**src/rtl/muldiv_iter_pkg.sv**
```systemverilog
// Shared types for the iterative multiply/divide unit: FSM states and op decode helpers.
package muldiv_iter_pkg;

  typedef enum logic [1:0] {
    ST_IDLE = 2'd0,
    ST_MUL  = 2'd1,
    ST_DIV  = 2'd2,
    ST_DONE = 2'd3
  } state_t;

  localparam logic [1:0] OP_MULT  = 2'd0;
  localparam logic [1:0] OP_MULTU = 2'd1;
  localparam logic [1:0] OP_DIV   = 2'd2;
  localparam logic [1:0] OP_DIVU  = 2'd3;

  function automatic logic op_is_div(input logic [1:0] op);
    return (op == OP_DIV) || (op == OP_DIVU);
  endfunction

  function automatic logic op_is_signed(input logic [1:0] op);
    return (op == OP_MULT) || (op == OP_DIV);
  endfunction

endpackage

```
**src/rtl/muldiv_iter_div_core.sv**
```systemverilog
// Restoring radix-2 divider datapath: one quotient bit per step on operand magnitudes,
// with sign correction and divide-by-zero override applied to the final step's outputs.
module muldiv_iter_div_core #(
  parameter int WIDTH = 32
) (
  input  logic               clk,
  input  logic               rst,
  input  logic               i_start,
  input  logic               i_step,
  input  logic               i_signed,
  input  logic [WIDTH-1:0]   i_a,
  input  logic [WIDTH-1:0]   i_b,
  output logic [2*WIDTH-1:0] o_result
);

  logic [WIDTH-1:0] r_quo;
  logic [WIDTH-1:0] r_rem;
  logic [WIDTH-1:0] r_dvs;
  logic [WIDTH-1:0] r_a;
  logic             r_neg_q;
  logic             r_neg_r;
  logic             r_dz;

  logic             w_a_neg;
  logic             w_b_neg;
  logic [WIDTH:0]   w_shift;
  logic [WIDTH:0]   w_diff;
  logic             w_fits;
  logic [WIDTH-1:0] w_rem_nx;
  logic [WIDTH-1:0] w_quo_nx;
  logic [WIDTH-1:0] w_rem_fix;
  logic [WIDTH-1:0] w_quo_fix;

  assign w_a_neg = i_signed & i_a[WIDTH-1];
  assign w_b_neg = i_signed & i_b[WIDTH-1];

  // Magnitudes are taken as unsigned, so the most negative value maps to 2^(WIDTH-1).
  always_ff @(posedge clk) begin
    if (!rst) begin
      r_quo   <= '0;
      r_rem   <= '0;
      r_dvs   <= '0;
      r_a     <= '0;
      r_neg_q <= 1'b0;
      r_neg_r <= 1'b0;
      r_dz    <= 1'b0;
    end else if (i_start) begin
      r_quo   <= w_a_neg ? (~i_a + 1'b1) : i_a;
      r_dvs   <= w_b_neg ? (~i_b + 1'b1) : i_b;
      r_rem   <= '0;
      r_a     <= i_a;
      r_neg_q <= w_a_neg ^ w_b_neg;
      r_neg_r <= w_a_neg;
      r_dz    <= (i_b == '0);
    end else if (i_step) begin
      r_quo <= w_quo_nx;
      r_rem <= w_rem_nx;
    end
  end

  assign w_shift   = {r_rem, r_quo[WIDTH-1]};
  assign w_diff    = w_shift - {1'b0, r_dvs};
  assign w_fits    = ~w_diff[WIDTH];
  assign w_rem_nx  = w_fits ? w_diff[WIDTH-1:0] : w_shift[WIDTH-1:0];
  assign w_quo_nx  = {r_quo[WIDTH-2:0], w_fits};
  assign w_quo_fix = r_neg_q ? (~w_quo_nx + 1'b1) : w_quo_nx;
  assign w_rem_fix = r_neg_r ? (~w_rem_nx + 1'b1) : w_rem_nx;

  // Valid on the last step; the top latches it when leaving the DIV state.
  assign o_result = r_dz ? {r_a, {WIDTH{1'b1}}} : {w_rem_fix, w_quo_fix};

endmodule

```
**src/rtl/muldiv_iter.sv**
```systemverilog
// Iterative multiply/divide unit for the EX stage: valid/ready op intake, held {hi,lo}
// result with ack, busy line for stall logic, and flush cancel.
//
// state   | meaning
// IDLE    | ready for a new op (ready_o=1)
// MUL     | product settling for MUL_LAT cycles (busy_o=1)
// DIV     | one quotient bit per cycle for WIDTH cycles (busy_o=1)
// DONE    | result held until out_ack_i (done_o=1)
module muldiv_iter
  import muldiv_iter_pkg::*;
#(
  parameter int WIDTH   = 32,
  parameter int MUL_LAT = 2
) (
  input  logic               clk,
  input  logic               rst,
  input  logic               flush,
  input  logic               valid_i,
  output logic               ready_o,
  input  logic [1:0]         op_i,
  input  logic [WIDTH-1:0]   a_i,
  input  logic [WIDTH-1:0]   b_i,
  output logic               busy_o,
  output logic               done_o,
  input  logic               out_ack_i,
  output logic [2*WIDTH-1:0] result_o
);

  localparam int CNT_MAX = (WIDTH > MUL_LAT) ? WIDTH : MUL_LAT;
  localparam int CNT_W   = $clog2(CNT_MAX + 1);

  state_t             r_state;
  logic [CNT_W-1:0]   r_cnt;
  logic               r_mul_signed;
  logic [WIDTH-1:0]   r_a;
  logic [WIDTH-1:0]   r_b;
  logic               r_ready;
  logic               r_busy;
  logic               r_done;
  logic [2*WIDTH-1:0] r_result;

  logic               w_accept;
  logic               w_start_div;
  logic               w_step_div;
  logic [2*WIDTH-1:0] w_ma;
  logic [2*WIDTH-1:0] w_mb;
  logic [2*WIDTH-1:0] w_prod;
  logic [2*WIDTH-1:0] w_div_result;

  assign w_accept    = valid_i & r_ready & ~flush;
  assign w_start_div = w_accept & op_is_div(op_i);
  assign w_step_div  = (r_state == ST_DIV) & ~flush;

  // Low 2*WIDTH bits of the extended product are exact for both signed and unsigned.
  assign w_ma   = {{WIDTH{r_mul_signed & r_a[WIDTH-1]}}, r_a};
  assign w_mb   = {{WIDTH{r_mul_signed & r_b[WIDTH-1]}}, r_b};
  assign w_prod = w_ma * w_mb;

  muldiv_iter_div_core #(
    .WIDTH (WIDTH)
  ) u_div_core (
    .clk      (clk),
    .rst      (rst),
    .i_start  (w_start_div),
    .i_step   (w_step_div),
    .i_signed (op_is_signed(op_i)),
    .i_a      (a_i),
    .i_b      (b_i),
    .o_result (w_div_result)
  );

  always_ff @(posedge clk) begin
    if (!rst) begin
      r_state      <= ST_IDLE;
      r_cnt        <= '0;
      r_mul_signed <= 1'b0;
      r_a          <= '0;
      r_b          <= '0;
      r_ready      <= 1'b1;
      r_busy       <= 1'b0;
      r_done       <= 1'b0;
      r_result     <= '0;
    end else if (flush) begin
      r_state <= ST_IDLE;
      r_cnt   <= '0;
      r_ready <= 1'b1;
      r_busy  <= 1'b0;
      r_done  <= 1'b0;
    end else begin
      case (r_state)
        ST_IDLE: begin
          if (valid_i) begin
            r_mul_signed <= op_is_signed(op_i);
            r_a          <= a_i;
            r_b          <= b_i;
            r_ready      <= 1'b0;
            r_busy       <= 1'b1;
            if (op_is_div(op_i)) begin
              r_state <= ST_DIV;
              r_cnt   <= CNT_W'(WIDTH - 1);
            end else begin
              r_state <= ST_MUL;
              r_cnt   <= CNT_W'(MUL_LAT - 1);
            end
          end
        end
        ST_MUL: begin
          if (r_cnt == '0) begin
            r_state  <= ST_DONE;
            r_result <= w_prod;
            r_busy   <= 1'b0;
            r_done   <= 1'b1;
          end else begin
            r_cnt <= r_cnt - 1'b1;
          end
        end
        ST_DIV: begin
          if (r_cnt == '0) begin
            r_state  <= ST_DONE;
            r_result <= w_div_result;
            r_busy   <= 1'b0;
            r_done   <= 1'b1;
          end else begin
            r_cnt <= r_cnt - 1'b1;
          end
        end
        ST_DONE: begin
          if (out_ack_i) begin
            r_state <= ST_IDLE;
            r_ready <= 1'b1;
            r_done  <= 1'b0;
          end
        end
        default: begin
          r_state <= ST_IDLE;
          r_ready <= 1'b1;
          r_busy  <= 1'b0;
          r_done  <= 1'b0;
        end
      endcase
    end
  end

  assign ready_o  = r_ready;
  assign busy_o   = r_busy;
  assign done_o   = r_done;
  assign result_o = r_result;

endmodule

```
**config.mk**
```make
export PLATFORM = asap7
export DESIGN_NAME = muldiv_iter
export DESIGN_NICKNAME = d
export VERILOG_FILES = /design/src/rtl/muldiv_iter_pkg.sv /design/src/rtl/muldiv_iter_div_core.sv /design/src/rtl/muldiv_iter.sv
export SDC_FILE = /design/constraint.sdc
export NUM_CORES = 2
export LEC_CHECK = 0
export ABC_AREA = 1
export BUFFER_PORTS_ARGS = -buffer_cell BUFx2_ASAP7_75t_R
export CAP_MARGIN = 25
export CORE_MARGIN = 1
export CORE_UTILIZATION = 58
export CORNER = TC
export CTS_BUF_LIST = BUFx8_ASAP7_75t_R
export CTS_CLUSTER_SIZE = 10
export DETAILED_ROUTE_END_ITERATION = 16
export PLACE_DENSITY_LB_ADDON = 0.08
export SLEW_MARGIN = 5
export SYNTH_ARGS = -nofsm -noshare
export SYNTH_HDL_FRONTEND = slang
export SYNTH_SLANG_ARGS = --single-unit
```
**constraint.sdc**
```tcl
# times in ps, capacitances in fF
create_clock -name clk -period 1500 [get_ports clk]
set_clock_uncertainty 5 [all_clocks]
set_input_delay 225 -clock clk [delete_from_list [all_inputs] [get_ports clk]]
set_output_delay 225 -clock clk [all_outputs]
set_load 2 [all_outputs]
```
# Yosys cells after proc, flatten, opt, wreduce, memory -nomap -nowiden

Cells that the tools add are included.

Flip-flop bits (word level): 271
Bits in latches: 0
Bits in writable memories: 0
ROM bits: 0
Input port bits: 71
Output and inout bits: 67
Word-level logic and storage cells: 100
Memories: 0

Add/sub/neg operators: 6
Multiply operators: 1
Divide/modulo/power cells: 0
$lt $le $gt $ge: 0
Equal/unequal tests: 11
Shift operators: 0
Mux-type cells: 29
Bitwise gates (word level): 16
Reductions and logical operators: 21

Operators by type and width:

| cell                  | count |
|---|---|
| $mux 32               | 7 |
| $mux 64               | 3 |
| $add 32x1->32 const B | 4 |
| $not 32->32           | 4 |
| $pmux 64 s2           | 1 |
| $mul 33x33->64        | 1 |
| $sub 33x32->33        | 1 |
| $logic_not 32->1      | 1 |
| $reduce_and 3->1      | 6 |
| $mux 6                | 2 |
| $pmux 6 s2            | 1 |
| $reduce_bool 2->1     | 5 |
| $and 1x1->1           | 8 |
| $eq 2x2->1 const B    | 4 |
| $mux 2                | 4 |
| $ne 2x2->1 const B    | 4 |
| $logic_not 6->1       | 1 |
| $mux 1                | 6 |
| $pmux 1 s2            | 3 |
| $pmux 2 s3            | 1 |
| $reduce_or 2->1       | 3 |
| $sub 6x1->6 const B   | 1 |
| $mux 5                | 1 |
| $logic_not 2->1       | 2 |
| 6 further kinds       | 10 |

# Depth between registers and ports, before layout

Word-level depth: 8
Gate-level depth with buffers: 42
Gate-level depth less buffers: 40

# By module

Synthesis repeated with hierarchy kept, for this count alone.

Cells, all modules: 7,859
Area total of the unflattened synthesis: 828.683 µm²

By module, submodules not included:

| module               | times used | cells each | area an instance (µm²) | sequential area each (µm²) |
|---|---|---|---|---|
| muldiv_iter          | 1          | 6,149      | 636.242                | 40.824 |
| muldiv_iter_div_core | 1          | 1,710      | 192.441                | 38.200 |

# Worst setup path after synthesis

Ideal clock, no wire load.

Path kind: register to register
Start point: register r_a[3]
End point: register r_result[58] (netlist: result_o[58])
Setup time: 20.6 ps
Arrival time: 1,201.4 ps
Data required time: 1,474.4 ps
Setup slack: 273.0 ps
Cell stages (with the launch flop): 39
Path through: DFFHQNx1 BUFx2 BUFx2 BUFx2 NOR2x1 FAx1 FAx1 FAx1 XNOR2x2 XOR2x2 FAx1 INVx1 FAx1 XNOR2x2 INVx1 NAND2x1 OAI21x1 FAx1 [... 3 more ...] INVx1 AOI21x1 INVx1 AO21x1 AO21x1 AO21x1 AO21x1 AO31x2 AO21x1 AO21x1 AND3x1 NOR2x1 OAI21x1 AO21x1 AO21x1 XOR2x2 AOI21x1 AOI21x1

Longest elaborated chain between the ends: 3

RTL lines:

| element                | line               | source |
|---|---|---|
| from (decl)            | muldiv_iter.sv:35  | `logic [WIDTH-1:0] r_a;` |
| from (signal assigned) | muldiv_iter.sv:94  | `r_a <= a_i;` |
| $mul 33x33->64         | muldiv_iter.sv:57  | `assign w_prod = w_ma * w_mb;` |
| $mux 64                | muldiv_iter.sv:108 | `if (r_cnt == '0) begin` |
| $pmux 64 s2            | muldiv_iter.sv:90  | `case (r_state)` |
| to (signal assigned)   | muldiv_iter.sv:110 | `r_result <= w_prod;` |
| to (signal assigned)   | muldiv_iter.sv:120 | `r_result <= w_div_result;` |
| to (decl)              | muldiv_iter.sv:40  | `logic [2*WIDTH-1:0] r_result;` |

Every way passes these cells. The select of a mux whose other input is x is not followed.
A chain may end at the register's enable or synchronous reset.

# Worst setup path in the final report

Start point: register r_a[2]
End point: register r_result[58] (netlist: result_o[58])

Same word-level chain as after synthesis.

==> flow_summary.ini <==
[sta]
slew_viol_final = 0
fmax_ghz = 0.768
fin_tns_setup_ps = 0
rsz0062_at_grt = no
finalHoldViolCount = 0
tightest_slew_ps = 259
slew_headroom = 0.191
timing.final.crit_share = 0.868
hold_ws_ps = 56.2
setup_viol = 0
period_needed_ps = 1301

[drt]
vias = 58000
drt-initial-drc-count = 1479
wirelength_mm = 21.6
via_per_inst = 7.44
antenna_left = 0
firstDrtPassIters = 7
drcViolationCount = 0
wl_per_cell_um = 2.78

[cells_and_area]
drive_gt1_frac = 0.205
n_antenna_cell = 0
nFillCells = 8043
area_delta_synth_final_pct = 1.30
nets = 8523

[yosys]
synth-seq-cells = 271
synth_flop_cell = DFFHQNx1
synthTopCellsByArea = FAx1 26%, NOR2x1 13%, INVx1 12%
avgSynthCellArea_um2 = 0.106
synthDominantCellAreaShare = 0.263
ys_warn_count = 1
synth_area_um2 = 797
synthCells = 7522
yosys.area.top_type = FAx1
syn-num-nets = 8621
synth-async-reset-ratio = 0
ys_seq_area_frac = 0.0991
synth_cell_types = 50

[floorplan]
chipHeight_um = 39.1
coreArea_um2 = 1370
fp-row-count = 137
initial_core_util = 0.582
pin_count = 138
dieArea_um2 = 1530
die_w_um = 39.1

[setup_path]
slowest_delay_ps = 96
critPathRequiredTime_ps = 1567
critPathMaxFanout = 11
cp_common_cell = AO21x1
crit_path_end_kind = flop
worstPathArrival_ps = 1368
rr_startpoint = r_a[2]
slowest_stage = DFFHQNx1
worstSetupPathType = flop to flop
startpoint_type = flop
startpoint = r_a[2]

[placed_design]
io_buffers = 137
gp_congestion = 0.660
dp_hpwl_mm = 17.6

[clock_network]
cts_tree = done
cts_setup_buffers = 0
cts_hold_buf = 0
clk_path_buf_depth = 3
htree_levels = 2
clkTransAtPathRegs_ps = 16
post_cts_resized = 0
clock-root-buffer = BUFx8
numCtsBuffers = 37
numClockSinks = 271
clock_latency_ps = 87

[global_routing]
grt_pass1_vias = 53500
grt_util_all_layers = 0.172
grt_pass1_wl_mm = 32.3
grt_max_degree = 84
gr-total-overflow = 0

[outcome]
status = finished clean

[power]
vdd_drop_max_mv = 1.17
p_per_area_nw_per_um2 = 1750
leakage_nw = 742

[min_path]
hold_path_class = flop to flop
worstHoldStart = result_o[39]

[job]
drv_cap = 0
==> state kept, by name, indices dropped and copies added, names as in the netlist, 6 cells and up <==
signal and flops:
r_a 32, u_div_core.r_dvs 32, u_div_core.r_quo 32, r_b 32, u_div_core.r_a 32, result_o 64, r_cnt 6, u_div_core.r_rem 32
==> cell usage in the layout (no fill, tap or decap), types with 8 or more instances in the layout <==
master,synthesis,final
AO22x1,38,38
DFFHQNx2,0,49
NOR2x2,9,9
OR2x2,15,15
AOI211x1,8,8
FAx1,1028,1028
OAI21x1,75,75
INVx1,2209,2220
NOR2x1,1177,1177
XOR2x2,415,415
BUFx2,347,136
INVx2,15,21
AO32x1,57,57
XOR2x1,10,10
DFFHQNx1,271,222
BUFx3,7,84
AOI221x1,28,28
AO221x1,34,34
NAND2x1,284,284
NAND3x1,17,17
OR3x1,40,40
AOI21x1,167,167
AND2x2,350,350
XNOR2x2,97,97
AND3x1,84,84
BUFx6f,8,8
BUFx8,1,44
OA211x2,97,97
AND3x2,10,10
NAND2x2,10,10
OA21x2,150,150
AO21x1,413,412
==> power breakdown <==
group | total [mW] | internal, mW | switching (mW) | leakage [nW]
Combinational | 0.950 | 0.372 | 0.577 | 667
Clock | 0.189 | 0.102 | 0.0870 | 11.3
Sequential | 0.273 | 0.239 | 0.0345 | 62.8
==> synthesized netlist by cell type (57+ instances only) <==
cell,n
AOI21x1,167
AO21x1,413
BUFx2,347
XOR2x2,415
DFFHQNx1,271
OAI21x1,75
OA21x2,150
NOR2x1,1177
AO32x1,57
INVx1,2209
AND2x2,350
FAx1,1028
XNOR2x2,97
OA211x2,97
AND3x1,84
NAND2x1,284
==> worst max-delay path: cells and delay by family (launching register included) <==
| kind | cells | cell delay [ps] |
|---|---|---|
| AOI/OAI and AO/OA | 17 | 418 |
| xor gates and xnor gates | 5 | 193 |
| adders and majority gates | 5 | 302 |
| buffers and inverters | 8 | 167 |
| DFF | 1 | 96 |
| and+or+nand+nor | 5 | 95 |
==> stage by stage <==
| stage | setup WS, ps | power, mW | utilization | instances | area, µm² |
|---|---|---|---|---|---|
| detailed placement | 212 | 1.22 | 0.583 | 7728 | 799 |
| finish | 199 | 1.41 | 0.589 | 7793 | 808 |
| global placement | 225 | 1.22 | 0.583 | 7728 | 799 |
| floorplan | 273 | 1.09 | - | 7522 | 797 |
| global route | 157 | 1.46 | 0.589 | 7793 | 808 |
| CTS | 211 | 1.41 | 0.589 | 7793 | 808 |
==> layout make-up <==
type                    count  area, µm²  share of cell area
inverters                2224       97.6               0.121
flip-flops and latches    271       79.7              0.0987
clock buffers              44       7.70             0.00953
clock inverters            21       1.06             0.00132
multi-input cells        4662        593               0.734
well taps                 343       10.0              0.0124
repair buffers            228       18.4              0.0228
==> worst paths after layout <==
kind / end / slack, ps / cells past startpoint
setup / recovery: result_o[58] / 199 / 40
hold / removal: result_o[39] / 56 / 1
setup reg to reg: result_o[58] / 199 / 40
hold reg to reg: result_o[39] / 56 / 1
==> cell families after synthesis <==
group / synth area share
flops: 0.0991
compound gates: 0.145
xor+xnor: 0.106
simple gates: 0.228
fa+ha+maj: 0.264
buf+inv: 0.157
==> per-layer routing <==
metal  up-vias  wire length, µm  GRT usage
M1       19400                -          -
M2       33500             7190      0.408
M3        4759            10500      0.345
M4         335             3410     0.0628
M5          10              488     0.0240
M6           0               18   0.000804
M7           -                0          0
No activity file was read; power rests on OpenSTA's default activity.
